--- config.mk ---
export PLATFORM = asap7
export DESIGN_NAME = pic_fetch_unit
export DESIGN_NICKNAME = d
export VERILOG_FILES = /design/src/rtl/pic_pkg.sv /design/src/rtl/pic_call_stack.sv /design/src/rtl/pic_fetch_unit.sv
export SDC_FILE = /design/constraint.sdc
export NUM_CORES = 1
export LEC_CHECK = 0
export ABC_AREA = 1
export BUFFER_PORTS_ARGS = -buffer_cell BUFx2_ASAP7_75t_R
export CAP_MARGIN = 25
export CORE_ASPECT_RATIO = 1.4
export CORE_MARGIN = 1.5
export CORE_UTILIZATION = 43
export CORNER = BC
export CTS_CLUSTER_SIZE = 12
export DETAILED_ROUTE_END_ITERATION = 8
export MAX_ROUTING_LAYER = M5
export PLACE_DENSITY = 0.62
export SYNTH_ARGS = -nofsm -noshare
export SYNTH_HDL_FRONTEND = slang
export SYNTH_SLANG_ARGS = --single-unit
--- constraint.sdc ---
# times in ps, capacitances in fF
create_clock -name clk -period 1300 [get_ports clk]
set_clock_uncertainty 15 [all_clocks]
set_input_delay 390 -clock clk [delete_from_list [all_inputs] [get_ports clk]]
set_output_delay 390 -clock clk [all_outputs]
set_load 1 [all_outputs]
--- src/rtl/pic_pkg.sv ---
// ---------------------------------------------------------------------------
// pic_pkg
// Shared constants and types for the PIC16F fetch end.
//   PC_W / INSTR_W / STACK_D : default widths and stack depth
//   NOP                      : instruction word forced in on a redirect
//   Q1..Q4                   : q_phase encodings
//   pc_op_e / decode_pc_op   : prioritised decoder PC control
// ---------------------------------------------------------------------------
package pic_pkg;

    localparam int PC_W    = 13;
    localparam int INSTR_W = 14;
    localparam int STACK_D = 8;

    localparam logic [INSTR_W-1:0] NOP = '0;

    localparam logic [1:0] Q1 = 2'd0;
    localparam logic [1:0] Q2 = 2'd1;
    localparam logic [1:0] Q3 = 2'd2;
    localparam logic [1:0] Q4 = 2'd3;

    typedef enum logic [2:0] {
        PC_HOLD,
        PC_INCR,
        PC_SKIP,
        PC_PCL,
        PC_JUMP,
        PC_CALL,
        PC_RET
    } pc_op_e;

    // Highest priority first: ret > call > jump > pcl write > skip > incr.
    function automatic pc_op_e decode_pc_op(
        input logic ret_en,
        input logic call_en,
        input logic jump_en,
        input logic pcl_wr_en,
        input logic skip_en,
        input logic incr_pc_en
    );
        if (ret_en)          return PC_RET;
        else if (call_en)    return PC_CALL;
        else if (jump_en)    return PC_JUMP;
        else if (pcl_wr_en)  return PC_PCL;
        else if (skip_en)    return PC_SKIP;
        else if (incr_pc_en) return PC_INCR;
        else                 return PC_HOLD;
    endfunction

endpackage

--- src/rtl/pic_call_stack.sv ---
// ---------------------------------------------------------------------------
// pic_call_stack
// Circular hardware call stack. No overflow/underflow detection: a push
// beyond DEPTH overwrites the oldest entry, a pop on empty wraps.
//   clk, rst     : clock, asynchronous active-high reset
//   push_i       : store push_data_i at ptr, ptr+1
//   pop_i        : ptr-1 (top_o is the value being popped)
//   push_data_i  : return address to store
//   top_o        : entry at ptr-1
// ---------------------------------------------------------------------------
module pic_call_stack
    import pic_pkg::*;
#(
    parameter int DEPTH = STACK_D,
    parameter int WIDTH = PC_W
) (
    input  logic             clk,
    input  logic             rst,
    input  logic             push_i,
    input  logic             pop_i,
    input  logic [WIDTH-1:0] push_data_i,
    output logic [WIDTH-1:0] top_o
);

    localparam int PTR_W = $clog2(DEPTH);

    logic [WIDTH-1:0] entry_q [DEPTH];
    logic [PTR_W-1:0] ptr_q;
    logic [PTR_W-1:0] top_idx;

    // Pointer arithmetic wraps naturally at PTR_W bits (DEPTH is a power of 2).
    assign top_idx = ptr_q - PTR_W'(1);
    assign top_o   = entry_q[top_idx];

    // NOTE: the stack entries are reset along with the pointer so a pop on an
    // empty stack returns a defined value; the array is small enough that
    // this is a register bank, not a RAM macro.
    always_ff @(posedge clk or posedge rst) begin
        if (rst) begin
            ptr_q <= '0;
            for (int i = 0; i < DEPTH; i++) begin
                entry_q[i] <= '0;
            end
        end else if (push_i) begin
            entry_q[ptr_q] <= push_data_i;
            ptr_q          <= ptr_q + PTR_W'(1);
        end else if (pop_i) begin
            ptr_q <= top_idx;
        end
    end

endmodule

--- src/rtl/pic_fetch_unit.sv ---
// ---------------------------------------------------------------------------
// pic_fetch_unit
// Fetch end of the PIC16F core: Q1-Q4 phase counter, program counter,
// prefetch and instruction registers, 8-level call stack.
//   clk, rst       : clock, asynchronous active-high reset
//   pmem_addr      : program memory address (= pc)
//   pmem_rd_en     : read strobe, Q1 only
//   pmem_data      : program word, valid the clock after pmem_rd_en
//   instr_current  : instruction register to the decoder
//   q_phase        : 0..3 = Q1..Q4
//   pc             : program counter (address of the prefetched word)
//   incr_pc_en, jump_en, call_en, ret_en, pcl_wr_en, skip_en,
//   jump_lit, pcl_wr_data, pclath : decoder PC controls, sampled at Q4 only
// Every change of flow (ret/call/jump/pcl/skip) discards the prefetched
// word by loading a NOP, so those instructions take two instruction cycles.
// ---------------------------------------------------------------------------
module pic_fetch_unit
    import pic_pkg::*;
#(
    parameter int PC_W    = pic_pkg::PC_W,
    parameter int INSTR_W = pic_pkg::INSTR_W,
    parameter int STACK_D = pic_pkg::STACK_D
) (
    input  logic               clk,
    input  logic               rst,
    output logic [PC_W-1:0]    pmem_addr,
    output logic               pmem_rd_en,
    input  logic [INSTR_W-1:0] pmem_data,
    output logic [INSTR_W-1:0] instr_current,
    output logic [1:0]         q_phase,
    output logic [PC_W-1:0]    pc,
    input  logic               incr_pc_en,
    input  logic               jump_en,
    input  logic               call_en,
    input  logic               ret_en,
    input  logic               pcl_wr_en,
    input  logic               skip_en,
    input  logic [10:0]        jump_lit,
    input  logic [7:0]         pcl_wr_data,
    input  logic [4:0]         pclath
);

    logic [1:0]         q_q;
    logic [PC_W-1:0]    pc_q, pc_d;
    logic [INSTR_W-1:0] instr_q, instr_d;
    logic [INSTR_W-1:0] prefetch_q;
    logic [PC_W-1:0]    pc_inc;
    logic [PC_W-1:0]    stack_top;
    logic               is_q4;
    pc_op_e             pc_op;

    assign is_q4  = (q_q == Q4);
    assign pc_op  = decode_pc_op(ret_en, call_en, jump_en, pcl_wr_en, skip_en, incr_pc_en);
    assign pc_inc = pc_q + PC_W'(1);

    pic_call_stack #(
        .DEPTH (STACK_D),
        .WIDTH (PC_W)
    ) u_call_stack (
        .clk         (clk),
        .rst         (rst),
        .push_i      (is_q4 && (pc_op == PC_CALL)),
        .pop_i       (is_q4 && (pc_op == PC_RET)),
        .push_data_i (pc_q),
        .top_o       (stack_top)
    );

    // NOTE: every signal assigned in an always_comb block gets a default
    // first, so no path through the case can leave it unassigned (latch).
    always_comb begin
        pc_d    = pc_q;
        instr_d = instr_q;
        if (is_q4) begin
            case (pc_op)
                PC_RET:  begin pc_d = stack_top;                  instr_d = NOP; end
                PC_CALL: begin pc_d = {pclath[4:3], jump_lit};    instr_d = NOP; end
                PC_JUMP: begin pc_d = {pclath[4:3], jump_lit};    instr_d = NOP; end
                PC_PCL:  begin pc_d = {pclath, pcl_wr_data};      instr_d = NOP; end
                PC_SKIP: begin pc_d = pc_inc;                     instr_d = NOP; end
                PC_INCR: begin pc_d = pc_inc;                     instr_d = prefetch_q; end
                default: ;
            endcase
        end
    end

    // NOTE: state registers use non-blocking assignments so every register
    // samples the pre-edge value of the others, whatever the statement order.
    always_ff @(posedge clk or posedge rst) begin
        if (rst) begin
            q_q        <= Q1;
            pc_q       <= '0;
            instr_q    <= NOP;
            prefetch_q <= NOP;
        end else begin
            q_q     <= q_q + 2'd1;
            pc_q    <= pc_d;
            instr_q <= instr_d;
            // Memory was read in Q1; its word is on pmem_data during Q2.
            if (q_q == Q2) begin
                prefetch_q <= pmem_data;
            end
        end
    end

    assign q_phase       = q_q;
    assign pc            = pc_q;
    assign pmem_addr     = pc_q;
    assign instr_current = instr_q;
    assign pmem_rd_en    = (q_q == Q1) && !rst;

endmodule

--- asap7_excerpts/config.mk ---
# From asap7/config.mk (excerpt)
# A value set with ?= is a default, which the design's own settings replace.
export DONT_USE_CELLS          = *x1p*_ASAP7* *xp*_ASAP7*
export DONT_USE_CELLS          += SDF* ICG*
export PLACE_DENSITY ?= 0.60
export MIN_ROUTING_LAYER       ?= M2
export MIN_CLK_ROUTING_LAYER   ?= M4
export MAX_ROUTING_LAYER       ?= M7
--- asap7_excerpts/tech.lef ---
# From asap7/lef/asap7_tech_1x_201209.lef (excerpt)
LAYER M2
  TYPE ROUTING ;
  DIRECTION HORIZONTAL ;
  WIDTH 0.018 ;
  PITCH 0.045 0.036 ;
END M2
LAYER M3
  TYPE ROUTING ;
  DIRECTION VERTICAL ;
  PITCH 0.036 ;
  WIDTH 0.018 ;
END M3
LAYER M4
  TYPE ROUTING ;
  DIRECTION HORIZONTAL ;
  PITCH 0.048 ;
  WIDTH 0.024 ;
END M4
LAYER M5
  TYPE ROUTING ;
  DIRECTION VERTICAL ;
  PITCH 0.048 ;
  WIDTH 0.024 ;
END M5
LAYER M6
  TYPE ROUTING ;
  DIRECTION HORIZONTAL ;
  PITCH 0.064 ;
  WIDTH 0.032 ;
END M6
LAYER M7
  TYPE ROUTING ;
  DIRECTION VERTICAL ;
  PITCH 0.064 ;
  WIDTH 0.032 ;
  TYPE ROUTING ;
  DIRECTION VERTICAL ;
END M7
# From asap7/lef/asap7sc7p5t_28_R_1x_220121a.lef (excerpt)
SITE asap7sc7p5t
  CLASS CORE ;
  SIZE 0.054 BY 0.270 ;
END asap7sc7p5t
--- asap7_excerpts/setRC.tcl ---
# From asap7/setRC.tcl (excerpt)
# kohm/um and fF/um, for estimates until the routed wires are extracted.
set_layer_rc -layer M2 -resistance 4.62311E-02 -capacitance 1.84542E-01
set_layer_rc -layer M3 -resistance 3.63251E-02 -capacitance 1.53955E-01
set_layer_rc -layer M4 -resistance 2.03083E-02 -capacitance 1.89434E-01
set_layer_rc -layer M5 -resistance 1.93005E-02 -capacitance 1.71593E-01
set_layer_rc -layer M6 -resistance 1.18619E-02 -capacitance 1.76146E-01
set_layer_rc -layer M7 -resistance 1.25311E-02 -capacitance 1.47030E-01
set_wire_rc -signal -resistance 3.23151E-02 -capacitance 1.73323E-01
set_wire_rc -clock -resistance 5.13971E-02 -capacitance 1.44549E-01
--- asap7_excerpts/cells.lib ---
/* Parts of the Liberty data used for synthesis and timing (excerpt, values as in the source). It
   holds, for a selection of cell families, the type with the most total area after synthesis (run
   1). Some cells of the worst setup path after layout (run 1) are included. Delay tables are given
   for some arcs of that path. All files have the units and conditions of the first. Other cells,
   attributes and tables are omitted. */
/* asap7/lib/NLDM/asap7sc7p5t_INVBUF_RVT_FF_nldm_220122.lib.gz */
library (asap7sc7p5t_INVBUF_RVT_FF_nldm_211120) {
  delay_model : table_lookup;
  capacitive_load_unit (1,ff);
  leakage_power_unit : "1pW";
  time_unit : "1ps";
  voltage_unit : "1V";
  input_threshold_pct_fall : 50;
  input_threshold_pct_rise : 50;
  nom_temperature : 0;
  nom_voltage : 0.77;
  output_threshold_pct_fall : 50;
  output_threshold_pct_rise : 50;
  slew_lower_threshold_pct_fall : 10;
  slew_lower_threshold_pct_rise : 10;
  slew_upper_threshold_pct_fall : 90;
  slew_upper_threshold_pct_rise : 90;
  operating_conditions (PVT_0P77V_0C) {
    process : 1;
    temperature : 0;
    voltage : 0.77;
  }
  lu_table_template (delay_template_7x7_x1) {
    variable_1 : input_net_transition;
    variable_2 : total_output_net_capacitance;
  }
  cell (BUFx2_ASAP7_75t_R) {
    area : 0.0729;
    pin (Y) {
      direction : output;
      function : "A";
      timing () {
        related_pin : "A";
        timing_sense : positive_unate;
        timing_type : combinational;
        cell_fall (delay_template_7x7_x1) {
          index_1 ("5, 10, 20, 40, 80, 160, 320");
          index_2 ("1.44, 2.88, 5.76, 11.52, 23.04, 46.08, 92.16");
          values ( \
            "13.3951, 15.6055, 19.421, 26.363, 39.8217, 66.6058, 120.096", \
            "15.033, 17.2451, 21.0313, 27.9712, 41.4448, 68.2199, 121.71", \
            "18.1586, 20.3794, 24.1683, 31.066, 44.5322, 71.325, 124.821", \
            "22.9131, 25.2633, 29.1814, 36.1697, 49.6531, 76.4239, 129.922", \
            "29.5341, 32.0679, 36.0939, 43.2757, 56.7233, 83.4518, 136.725", \
            "38.7051, 41.5085, 45.8997, 53.2235, 66.7106, 93.3994, 146.873", \
            "51.8613, 55.0698, 59.9474, 67.7138, 81.4166, 108.192, 161.789" \
          );
        }
      }
    }
    pin (A) {
      direction : input;
      capacitance : 0.577042;
    }
  }
  cell (INVx3_ASAP7_75t_R) {
    area : 0.0729;
    pin (Y) {
      direction : output;
      function : "!A";
      timing () {
        related_pin : "A";
        timing_sense : negative_unate;
        timing_type : combinational;
        cell_rise (delay_template_7x7_x1) {
          index_1 ("5, 10, 20, 40, 80, 160, 320");
          index_2 ("1.44, 2.88, 5.76, 11.52, 23.04, 46.08, 92.16");
          values ( \
            "4.33433, 5.65107, 8.23892, 13.3623, 23.5217, 43.7981, 84.3737", \
            "5.52383, 7.24391, 9.95335, 15.153, 25.1597, 45.4934, 86.1484", \
            "7.22276, 9.47072, 13.0249, 18.538, 28.7518, 48.9035, 89.4119", \
            "9.57215, 12.661, 17.4437, 24.6843, 35.7871, 55.9873, 96.3347", \
            "12.9264, 17.0005, 23.4641, 32.9358, 47.7739, 70.1984, 110.854", \
            "17.9092, 23.2924, 31.8372, 44.9038, 64.3855, 94.2093, 139.247", \
            "25.3584, 32.4478, 43.6872, 61.1956, 87.5443, 127.245, 186.824" \
          );
        }
      }
    }
    pin (A) {
      direction : input;
      capacitance : 1.95945;
    }
  }
}
/* asap7/lib/NLDM/asap7sc7p5t_OA_RVT_FF_nldm_211120.lib.gz */
library (asap7sc7p5t_OA_RVT_FF_nldm_211120) {
  cell (OA21x2_ASAP7_75t_R) {
    area : 0.10206;
    leakage_power () {
      value : 118.393;
    }
    pin (Y) {
      direction : output;
      function : "(A1 * B) + (A2 * B)";
    }
    pin (A1) {
      direction : input;
      capacitance : 0.618357;
    }
    pin (A2) {
      direction : input;
      capacitance : 0.64849;
    }
    pin (B) {
      direction : input;
      capacitance : 0.636321;
    }
  }
}
/* asap7/lib/NLDM/asap7sc7p5t_SIMPLE_RVT_FF_nldm_211120.lib.gz */
library (asap7sc7p5t_SIMPLE_RVT_FF_nldm_250407) {
  lu_table_template (delay_template_7x7) {
    variable_1 : input_net_transition;
    variable_2 : total_output_net_capacitance;
  }
  cell (AND3x1_ASAP7_75t_R) {
    area : 0.08748;
    cell_leakage_power : 64.4823;
    leakage_power () {
      value : 64.4823;
    }
    pin (Y) {
      direction : output;
      function : "(A * B * C)";
      timing () {
        related_pin : "A";
        timing_sense : positive_unate;
        timing_type : combinational;
        cell_rise (delay_template_7x7) {
          index_1 ("5, 10, 20, 40, 80, 160, 320");
          index_2 ("0.72, 1.44, 2.88, 5.76, 11.52, 23.04, 46.08");
          values ( \
            "16.0344, 18.6404, 23.0903, 31.0843, 46.3355, 76.5464, 136.823", \
            "17.3127, 19.9042, 24.3472, 32.3537, 47.6155, 77.8285, 138.107", \
            "19.8466, 22.4517, 26.9087, 34.9106, 50.1874, 80.3965, 140.697", \
            "23.2598, 25.891, 30.4629, 38.6268, 53.9673, 84.1819, 144.492", \
            "28.0943, 30.7526, 35.2763, 43.4149, 58.9087, 89.3045, 149.595", \
            "34.8629, 37.6854, 42.2992, 50.426, 65.7889, 96.2693, 156.899", \
            "44.3464, 47.5245, 52.4611, 60.7998, 76.2058, 106.644, 167.15" \
          );
        }
      }
    }
    pin (A) {
      direction : input;
      capacitance : 0.653322;
    }
    pin (B) {
      direction : input;
      capacitance : 0.612447;
    }
    pin (C) {
      direction : input;
      capacitance : 0.645417;
    }
  }
  cell (NAND2x1_ASAP7_75t_R) {
    area : 0.08748;
    cell_leakage_power : 73.0228;
    leakage_power () {
      value : 73.0228;
    }
    pin (Y) {
      direction : output;
      function : "(!A) + (!B)";
    }
    pin (A) {
      direction : input;
      capacitance : 1.07898;
    }
    pin (B) {
      direction : input;
      capacitance : 1.08055;
    }
  }
  cell (NOR2x1_ASAP7_75t_R) {
    area : 0.08748;
    cell_leakage_power : 45.8729;
    leakage_power () {
      value : 45.8729;
    }
    pin (Y) {
      direction : output;
      function : "(!A * !B)";
    }
    pin (A) {
      direction : input;
      capacitance : 1.08944;
    }
    pin (B) {
      direction : input;
      capacitance : 1.10419;
    }
  }
}
/* asap7/lib/NLDM/asap7sc7p5t_SEQ_RVT_FF_nldm_220123.lib */
library (asap7sc7p5t_SEQ_RVT_FF_nldm_220123) {
  cell (DFFASRHQNx1_ASAP7_75t_R) {
    area : 0.37908;
    leakage_power () {
      value : 190.671;
    }
    pin (QN) {
      direction : output;
      function : "IQN";
    }
    pin (CLK) {
      direction : input;
      capacitance : 0.503152;
    }
    pin (D) {
      direction : input;
      capacitance : 0.623429;
    }
    pin (RESETN) {
      direction : input;
      capacitance : 0.802909;
    }
    pin (SETN) {
      direction : input;
      capacitance : 1.16446;
    }
    ff (IQN,IQNN) {
      clear : "!SETN";
      clocked_on : "CLK";
      next_state : "!D";
      preset : "!RESETN";
    }
  }
}
=== Word-level counts from Yosys, hierarchy flattened ===
Cells that the tools add are included.

* Input bits: 46
* Output and inout port bits: 43
* Word-level logic and storage cells: 60
* Bits in registers: 150

* Bitwise operators: 2
* Reductions and logical operators: 14
* Mux-type cells: 16
* Equal/unequal tests: 8
* $add $sub $neg: 4
* $lt $le $gt $ge: 3

{| class="wikitable"
|+ Operator list
! cell !! count
|-
| $bwmux W104 || 1
|-
| $pmux W13 S4 || 1
|-
| $bmux W13 S3 || 1
|-
| $demux W13 S3 || 1
|-
| $mux W13 || 3
|-
| $pmux W14 S2 || 1
|-
| $mux W3 || 5
|-
| $add A13 B1 Y13 const B || 1
|-
| $eq A3 B3 Y1 const B || 3
|-
| $ge A4 B4 Y1 const B || 2
|-
| $not A3 Y4 || 2
|-
| $eq A3 B2 Y1 const B || 2
|-
| $reduce_or A5 Y1 || 1
|-
| $logic_and A1 B1 Y1 || 4
|-
| $lt A4 B1 Y1 const B || 1
|-
| $mux W2 || 2
|-
| $reduce_and A2 Y1 || 2
|-
| $reduce_bool A2 Y1 || 2
|-
| $reduce_bool A4 Y1 || 1
|-
| $reduce_or A2 Y1 || 2
|-
| $add A3 B1 Y3 const B || 1
|-
| $eq A3 B1 Y1 const B || 1
|-
| $sub A3 B1 Y3 const B || 1
|-
| $add A2 B1 Y2 const B || 1
|-
| 5 further kinds || 5
|}

=== Logic depth before layout (Yosys ltp) ===
Gate-level depths: netlist (run 1).

* Depth after elaboration: 10
* Depth in mapped cells: 10
* Depth with buffers taken out: 9

=== By module ===
A second synthesis (run 1) with hierarchy kept.

* Cell total of the unflattened synthesis: 1,040
* Area, all modules: 135.929 um2

{| class="wikitable"
|+ Modules (own cells, without submodules)
! module !! instances !! cells each !! area an instance (um2) !! seq. area each (um2)
|-
| pic_call_stack || 1 || 697 || 93.443 || 40.562
|-
| pic_fetch_unit || 1 || 343 || 42.486 || 16.300
|}

=== Worst setup path after synthesis (run 1) ===
Ideal clock, no wire load.

* Path type: in2out
* Start point: input port rst
* End point: output port pmem_rd_en
* Arrival: 777.7 ps
* Required time: 895.0 ps
* Path buffers: 0
* Setup slack: 117.3 ps
* Stages on the path: 2
* Cell sequence: INVx1 -> AND3x1

* Cells in the longest elaborated chain, start to end: 2

{| class="wikitable"
|+ Ends and longest elaborated chain
! element !! line !! RTL
|-
| start, declared || pic_fetch_unit.sv:25 || <nowiki>input logic rst,</nowiki>
|-
| $logic_not A1 Y1 (no source line) || - ||
|-
| $logic_and A1 B1 Y1 || pic_fetch_unit.sv:109 || <nowiki>assign pmem_rd_en = (q_q == Q1) && !rst;</nowiki>
|-
| end, declared || pic_fetch_unit.sv:27 || <nowiki>output logic pmem_rd_en,</nowiki>
|}

Every way passes these cells.

=== Worst setup path in the final report (run 1) ===
Ends and elaborated chain as after synthesis.

=== Cells and area after synthesis (run 1), for the excerpt's cell types ===
{| class="wikitable"
|+ Instances and area
! cell type !! count !! area of all instances (um2)
|-
| DFFASRHQNx1 || 150 || 56.862
|-
| OA21x2 || 107 || 10.920
|-
| NAND2x1 || 112 || 9.798
|-
| NOR2x1 || 52 || 4.549
|-
| AND3x1 || 37 || 3.237
|-
| BUFx2 || 36 || 2.624
|-
| INVx3 || 1 || 0.073
|-
| other types (25) || 292 || 30.618
|-
| total || 787 || 118.681
|}

=== Cell delays on the worst setup path of the routed design (run 1) ===
Loads are pin plus wire capacitance. Wire resistance can move a delay away from a plain table lookup.

* Path type: in2out
* Arrival at the input port: 390.0 ps

{| class="wikitable"
|+ Arc by arc
! cell type !! arc !! edges !! input wire delay (ps) !! input transition (ps) !! fanout !! load (fF) !! arc delay (ps)
|-
| BUFx2 || A to Y || fall to fall || 0.0 || 0.2 || 1 || 1.98 || 12.6
|-
| INVx3 || A to Y || fall to rise || 0.1 || 8.4 || 49 || 48.89 || 30.4
|-
| AND3x1 || A to Y || rise to rise || 23.8 || 132.1 || 1 || 0.73 || 32.5
|-
| BUFx2 || A to Y || rise to rise || 0.1 || 11.3 || 1 || 1.17 || 14.3
|}

* Arrival: 503.9 ps
* Required time: 895.0 ps
* Setup slack: 391.1 ps

==> results of run 1 <==
## cells in the final DEF (no fill, tap or decap), types with 25 or more instances in the layout
cell	instances
AND3x1	37
NOR2x1	52
OAI22x1	51
BUFx2	89
OA21x2	107
TIEHIx1	150
NAND2x1	112
OAI21x1	34
DFFASRHQNx1	150
AO21x1	37
INVx1	58
AOI21x1	25
## registers in the layout, summed over array words and instances, names as in the netlist
register / cells
instr_current: 14
q_phase: 2
u_call_stack.entry_q: 104
u_call_stack.ptr_q: 3
pc: 13
prefetch_q: 14
## Yosys cell counts
library cell / number
AND4x1: 2
AND2x2: 7
NAND2x2: 8
INVx2: 2
OA21x2: 107
TIEHIx1: 1
NAND3x1: 1
AOI21x1: 25
AO21x1: 37
XOR2x2: 6
NAND2x1: 112
NOR3x1: 5
OR3x1: 1
OAI21x1: 34
INVx1: 59
OR4x1: 3
BUFx6f: 11
AOI22x1: 7
OAI22x1: 51
BUFx5: 1
AND3x1: 37
BUFx2: 36
AND4x2: 1
BUFx3: 12
INVx3: 1
BUFx12f: 1
OR5x1: 2
NOR2x1: 52
BUFx4f: 7
INVx4: 1
AO21x2: 7
DFFASRHQNx1: 150
## worst max-delay path by stage
stage / end / slack [ps] / depth (start not counted)
finish: pmem_rd_en / 391 / 4
global route: pmem_rd_en / 384 / 4
CTS: pmem_rd_en / 393 / 4
detailed placement: pmem_rd_en / 394 / 4
global placement: pmem_rd_en / 397 / 4
floorplan: pmem_rd_en / 117 / 2
## power breakdown
group	switching, mW	internal (mW)
registers	0.0630	0.254
logic	0.202	0.177
clock network	0.0684	0.123
## area by class of cell
class | instances | area [um^2]
Timing Repair Buffer | 91 | 6.68
Multi-Input combinational cell | 505 | 52.4
Tap cell | 144 | 4.20
Fill cell | 1430 | 136
Clock inverter | 3 | 0.233
Tie cell | 150 | 6.56
Clock buffer | 29 | 5.72
Inverter | 63 | 2.89
Sequential cell | 150 | 56.9
## layer usage
layer  vias up  global-route usage  wire [um]
M1        2860                   -          -
M2        4543               0.189       1020
M3         365               0.170       1310
M4          44              0.0262        192
M5           0              0.0217         52
M6           0                   -          0
M7           -                   -          0
## stage by stage
stage | cell area, um^2 | utilization | power [mW]
CTS | 136 | 0.499 | 0.890
detailed placement | 130 | 0.477 | 0.700
global route | 136 | 0.499 | 0.917
finish | 136 | 0.499 | 0.888
global placement | 130 | 0.477 | 0.699
floorplan | 125 | - | 0.654
## kinds of logic (layout without fill, tap and decap cells)
| family | count (synthesis) | after routing | share of synthesized area |
|---|---|---|---|
| compound gates | 268 | 268 | 0.255 |
| xor+xnor | 6 | 6 | 0.00811 |
| buf+inv | 131 | 186 | 0.0786 |
| flops | 150 | 150 | 0.479 |
| other cells | 1 | 150 | 0.000369 |
| simple gates | 231 | 231 | 0.179 |
==> metrics, run 1 <==
Post-Place Worst Slack 394 ps; mapped cell area 119 um^2; Die X 17.0 um; Yosys top cell by area DFFASRHQNx1; Setup-failing EPs final 0; Hold WS 30.1 ps; WL final 2.58 mm; delay-heaviest family, CP buffers and inverters; Post-DP HPWL 1.69 mm; register-to-register setup slack 913 ps; placed insts 1103; Via density 6.88; RePlAce Congestion 0.570; WP data required 895 ps; final slew viol count 0; vias in the first global route 7193; VDD IR-drop max 1.65 mV; H-tree lvl count 4; first-pass GRT wire length 3.96 mm; Nets 1024; Placeable Area 272 um^2; post_cts resized 0; sequential element share of the synthesized area 0.479; arrival time worst endpoint 504 ps; Syn Inst Count 787; GRT overflow 0; fmax 1100 MHz; Final period util 0.699; Hold Path Class reg -> reg; Final ANT Viol Nets 0; largest net degree at the start of global routing 56; minimum clock period 909 ps; CTS tree done; starting density of the core 0.437; Yosys reg bits 150; Critical Path Source rst; routed vias 7812; worst hold start q_phase[0]$_DFF_PP0_; Cell Chain, Critical Path BUFx2, INVx3, AND3x1, BUFx2; Die Ht 22.7 um; # rows 72; IO Pins 89; hold endpoint q_phase[0]$_DFF_PP0_; total setup buffers inserted after CTS 0; status completed; routed len/inst 2.27 um; Ys Warns 1; CTS Buf Count 17; Synth top area share 0.479; CP Capture Type output port; Worst-Margin Slew 201 ps; Worst Slack Setup Final 391 ps; Fin. Hold Viols 0; GRT Resource Usage Total 0.108; unrepaired setup endpoints after global routing no; worst path bufs/invs 3; Reg-to-Reg End pc[8]$_DFFE_PP0P_; layout overhead on the synthesized area 14.2%; slowest stage delay, CP 33 ps; most used cell, CP BUFx2; share of cells above drive strength 1 0.266; slowest CP cell AND3x1; CTS root buf BUFx4; syn avg cell area 0.151 um^2; Clock Path Buffers 2; # Max-Cap Violations 0; Rel. slew slack 0.373; Distinct cells, synth 32; die area 386 um^2; CTS Sinks 150; reg2reg start u_call_stack.ptr_q[0]$_DFFE_PP0P_; DRT Pass-1 Iters 4; # port buffers 88; initial DRC count 177; CP Launch Type primary input; Inserted Diodes 0; CTS Hold Bufs 0; setup TNS 0 ps; worst r2r path cells 7; pwr/cell area 6550 mW/mm^2; Worst Path Max Fanout 49; hold depth 0; post-route insts no fill 1135; clock slew at reported path FFs 11 ps; top post-synthesis cells by area DFFASRHQNx1 48%, OA21x2 9.2%, NAND2x1 8.3%; Leak Pwr 65.8 nW; worst skew pair latency 64 ps; critical setup path kind in -> out; DRC viols 0
No activity file was read; power rests on OpenSTA's default activity.
==> run 2, diff against run 1 <==
clock period = 861 ps   (was 1300 ps; I/O delays follow)
==> run 2 against run 1 <==
  * Largest cell class unchanged
  * Combinational power rose by 51%
  * Final area rose by 0.25%
  * Critical path depth did not move
  * Critical endpoint unchanged
  * Sequential power rose by 51%
  * Critical path type unchanged
==> metrics, run 2 (synthesis results as in run 1) <==
routed vias 7934; # Max-Cap Violations 0; CP Capture Type output port; Layout fillers 1470; Worst-Margin Slew 207 ps; starting density of the core 0.437; register-to-register setup slack 475 ps; vias in the first global route 7140; die area 386 um^2; Layout Utilization 0.500; Die Ht 22.7 um; Placeable Area 272 um^2; total setup buffers inserted after CTS 0; first-pass GRT wire length 4.00 mm; minimum clock period 598 ps; DRT Pass-1 Iters 4; FF/Latch Area 56.9 um^2; WP data required 588 ps; CTS Hold Bufs 0; WL final 2.62 mm; RePlAce Congestion 0.563; CTS root buf BUFx4; Leak Pwr 66.3 nW; Fin. Hold Viols 0; GRT Resource Usage Total 0.110; H-tree lvl count 4; arrival time worst endpoint 325 ps; status completed; VDD IR-drop max 2.31 mV; layout overhead on the synthesized area 14.5%; unrepaired setup endpoints after global routing no; final slew viol count 0; Inserted Diodes 0; Hold Path Class reg -> reg; CTS Buf Count 17; max reg flops 104; Setup-failing EPs final 0; Critical Path Source rst; share of cells above drive strength 1 0.269; Clock Path Buffers 2; most flop-heavy register u_call_stack.entry_q; Die X 17.0 um; post_cts resized 0; setup TNS 0 ps; Worst Slack Setup Final 263 ps; CTS tree done; worst skew pair latency 64 ps; design area 136 um^2; GRT overflow 0; critical setup path kind in -> out; worst r2r path cells 7; reg2reg start u_call_stack.ptr_q[0]$_DFFE_PP0P_; fmax 1670 MHz; worst hold start q_phase[0]$_DFF_PP0_; area of the multi-input gates 52.4 um^2; Post-DP HPWL 1.73 mm; routed len/inst 2.30 um; Final period util 0.695; DRC viols 0; largest net degree at the start of global routing 59; Post-Place Worst Slack 262 ps; Reg-to-Reg End pc[8]$_DFFE_PP0P_; Final ANT Viol Nets 0; commonest non-fill, non-tap cells in the layout 150 x DFFASRHQNx1, 150 x TIEHIx1, 112 x NAND2x1; Nets 1027; Area after DPL 130 um^2; # port buffers 88; initial DRC count 127; crit path capture pmem_rd_en; Worst Path Max Fanout 9; # rows 72; Rel. slew slack 0.353; CP Launch Type primary input; Via density 6.97; pwr/cell area 9800 mW/mm^2; CTS Sinks 150; clock slew at reported path FFs 13 ps; IO Pins 89
run 2: changes by cell type in the layout (fill, tap and decap cells not counted):
cell	change
BUFx3	+1
BUFx8	+1
INVx3	+1
run 2: final cells by class:
type / instances / area share
timing repair buffer: 94 / 0.0532
tie: 150 / 0.0483
multi-input combinational: 505 / 0.386
tap: 144 / 0.0309
sequential: 150 / 0.418
inverter: 63 / 0.0212
clock inverter: 4 / 0.00225
clock buffer: 28 / 0.0399
run 2: routing by layer:
layer | up-vias | wire, um | GRT usage
M6 | 0 | 0 | -
M2 | 4639 | 1020 | 0.191
M4 | 48 | 197 | 0.0249
M1 | 2866 | - | -
M5 | 0 | 56 | 0.0215
M7 | - | 0 | -
M3 | 381 | 1340 | 0.173
run 2: how the worst min path moves through the flow:
stage | cells after the start | slack (ps) | end
floorplan | 0 | 28 | q_phase[0]$_DFF_PP0_
global placement | 2 | 33 | prefetch_q[2]$_DFFE_PP0P_
detailed placement | 2 | 33 | instr_current[9]$_DFFE_PP0P_
CTS | 0 | 30 | q_phase[0]$_DFF_PP0_
global route | 0 | 32 | q_phase[0]$_DFF_PP0_
finish | 0 | 31 | q_phase[0]$_DFF_PP0_
run 2: critical path, cell delays in order:
cell and delay [ps]:
BUFx2 13, INVx3 13, AND3x1 22, BUFx2 14
run 2: through the flow:
stage	power (mW)	cells	hold WS (ps)
after detailed placement	1.06	1106	32.7
final	1.33	1138	31.1
after floorplan	0.984	936	28.1
after CTS	1.34	1138	30.3
after global placement	1.06	1104	32.7
after global routing	1.37	1138	32.0
run 2: power breakdown:
group	internal (mW)	switching [mW]
Clock	0.176	0.102
Combinational	0.268	0.306
Sequential	0.384	0.0963
Total	0.827	0.504
==> run 3, diff against run 2 <==
PLACE_DENSITY = 0.64   (was 0.62)
clock period = 540 ps   (was 861 ps; I/O delays follow)
==> run 3 against run 2 <==
  * Via count shrank 1.7%
  * First-iteration DRC count up 28%
  * Wire length down 3.4%
  * Hold slack got worse by 1.9 ps
  * Clock power rose by 64%
  * Flip-flop and latch count stayed put
  * Clock-buffer cell count is 1 higher
  * Cell count about the same
  * Utilization fell by 0.054 points
  * Sequential share of layout area about the same
  * Setup slack worse by 120 ps
  * Largest cell class unchanged
  * Largest power group unchanged
  * Highest routed layer unchanged
==> metrics, run 3 (synthesis results as in run 1) <==
status completed; post-route insts no fill 1137; CP Capture Type output port; Post-DP HPWL 1.71 mm; routed vias 7798; Hold WS 29.2 ps; die area 386 um^2; Setup-failing EPs final 0; final slew viol count 0; vias in the first global route 7168; # Max-Cap Violations 0; first-pass GRT wire length 3.95 mm; Final ANT Viol Nets 0; delay-heaviest family, CP buffers and inverters; pwr/cell area 15700 mW/mm^2; Inserted Diodes 0; layout overhead on the synthesized area 14.4%; Hold Path Class reg -> reg; unrepaired setup endpoints after global routing no; placed insts 1105; setup TNS 0 ps; most flop-heavy register u_call_stack.entry_q; Via density 6.86; starting density of the core 0.437; CTS Hold Bufs 0; most used cell, CP BUFx2; Clock Path Buffers 2; CTS root buf BUFx4; Cell Chain, Critical Path BUFx2, INVx3, AND3x1, BUFx2; # port buffers 88; largest net degree at the start of global routing 93; post_cts resized 0; WP data required 363 ps; commonest non-fill, non-tap cells in the layout 150 x DFFASRHQNx1, 150 x TIEHIx1, 112 x NAND2x1; Nets 1026; DRC viols 0; H-tree lvl count 4; IO Pins 89; DRT Pass-1 Iters 4; critical setup path kind in -> out; Worst-Margin Slew 193 ps; Final period util 0.728; total setup buffers inserted after CTS 0; Fin. Hold Viols 0; WL final 2.53 mm; minimum clock period 393 ps; slowest CP cell AND3x1; CTS Buf Count 17; # rows 72; share of cells above drive strength 1 0.268; Placeable Area 272 um^2; Rel. slew slack 0.397; clock slew at reported path FFs 11 ps; Layout fillers 1405; Die Ht 22.7 um; VDD IR-drop max 3.78 mV; worst path bufs/invs 3; routed len/inst 2.23 um; worst skew pair latency 63 ps; CTS Sinks 150; CTS tree done; Die X 17.0 um; max reg flops 104; arrival time worst endpoint 216 ps; GRT overflow 0; initial DRC count 162; RePlAce Congestion 0.575; Leak Pwr 66.1 nW; GRT Resource Usage Total 0.107; Worst Path Max Fanout 3; Layout Utilization 0.499; fmax 2540 MHz; CP Launch Type primary input; slowest stage delay, CP 18 ps
==> run 3: changes by cell type in the layout (fill, tap and decap cells not counted) <==
| cell | previous run | this run |
|---|---|---|
| BUFx2 | 89 | 90 |
| INVx3 | 5 | 4 |
| BUFx8 | 6 | 3 |
| BUFx6f | 0 | 1 |
| BUFx12 | 6 | 7 |
==> run 3: worst reg2reg max path: cells and delay by family, from the launching register on <==
family          cells  stage delay (ps)
buf+inv             1               24
compound gates      1               19
simple gates        3              191
flops               1               76
==> run 3: per-layer routing <==
metal  GRT usage  vias up  wire length, um
M2         0.186     4522             1010
M4        0.0240       51              174
M7             -        -                0
M6             -        0                0
M5        0.0254        0               66
M3         0.167      361             1280
M1             -     2864                -
==> run 3: path summary, 6_finish.rpt <==
| kind | from | slack [ps] | end | depth (start not counted) |
|---|---|---|---|---|
| worst max-delay path | rst | 147 | pmem_rd_en | 4 |
| worst min-delay path | q_phase[0]$_DFF_PP0_ | 29 | q_phase[0]$_DFF_PP0_ | 0 |
| worst max register to register | u_call_stack.ptr_q[0]$_DFFE_PP0P_ | 199 | u_call_stack.entry_q[30]$_DFFE_PP0P_ | 5 |
| worst min register to register | q_phase[0]$_DFF_PP0_ | 29 | q_phase[0]$_DFF_PP0_ | 0 |
| max in group asynchronous | rst | 337 | u_call_stack.entry_q[48]$_DFFE_PP0P_ | 3 |
| min in group asynchronous | rst | 102 | prefetch_q[8]$_DFFE_PP0P_ | 3 |
==> run 3: where the power goes <==
part,switching [mW],internal (mW)
sequential,0.153,0.612
clock,0.163,0.294
combinational,0.487,0.425
total,0.802,1.33
==> run 3: area by class of cell <==
cell class,instances,area [um^2],share of cell area
Clock inverter,3,0.233,0.00172
Tie cell,150,6.56,0.0483
Multi-Input combinational cell,505,52.4,0.386
Clock buffer,29,5.67,0.0418
Sequential cell,150,56.9,0.419
Tap cell,144,4.20,0.0309
Inverter,63,2.89,0.0213
Timing Repair Buffer,93,6.91,0.0509
==> run 3: per-stage QoR <==
stage                     power [mW]  setup slack (ps)  area [um^2]
after global placement          1.68               108          130
after detailed placement        1.69               108          130
final                           2.13               147          136
after global routing            2.21               143          136
after floorplan                 1.57              51.9          125
after CTS                       2.14               145          136
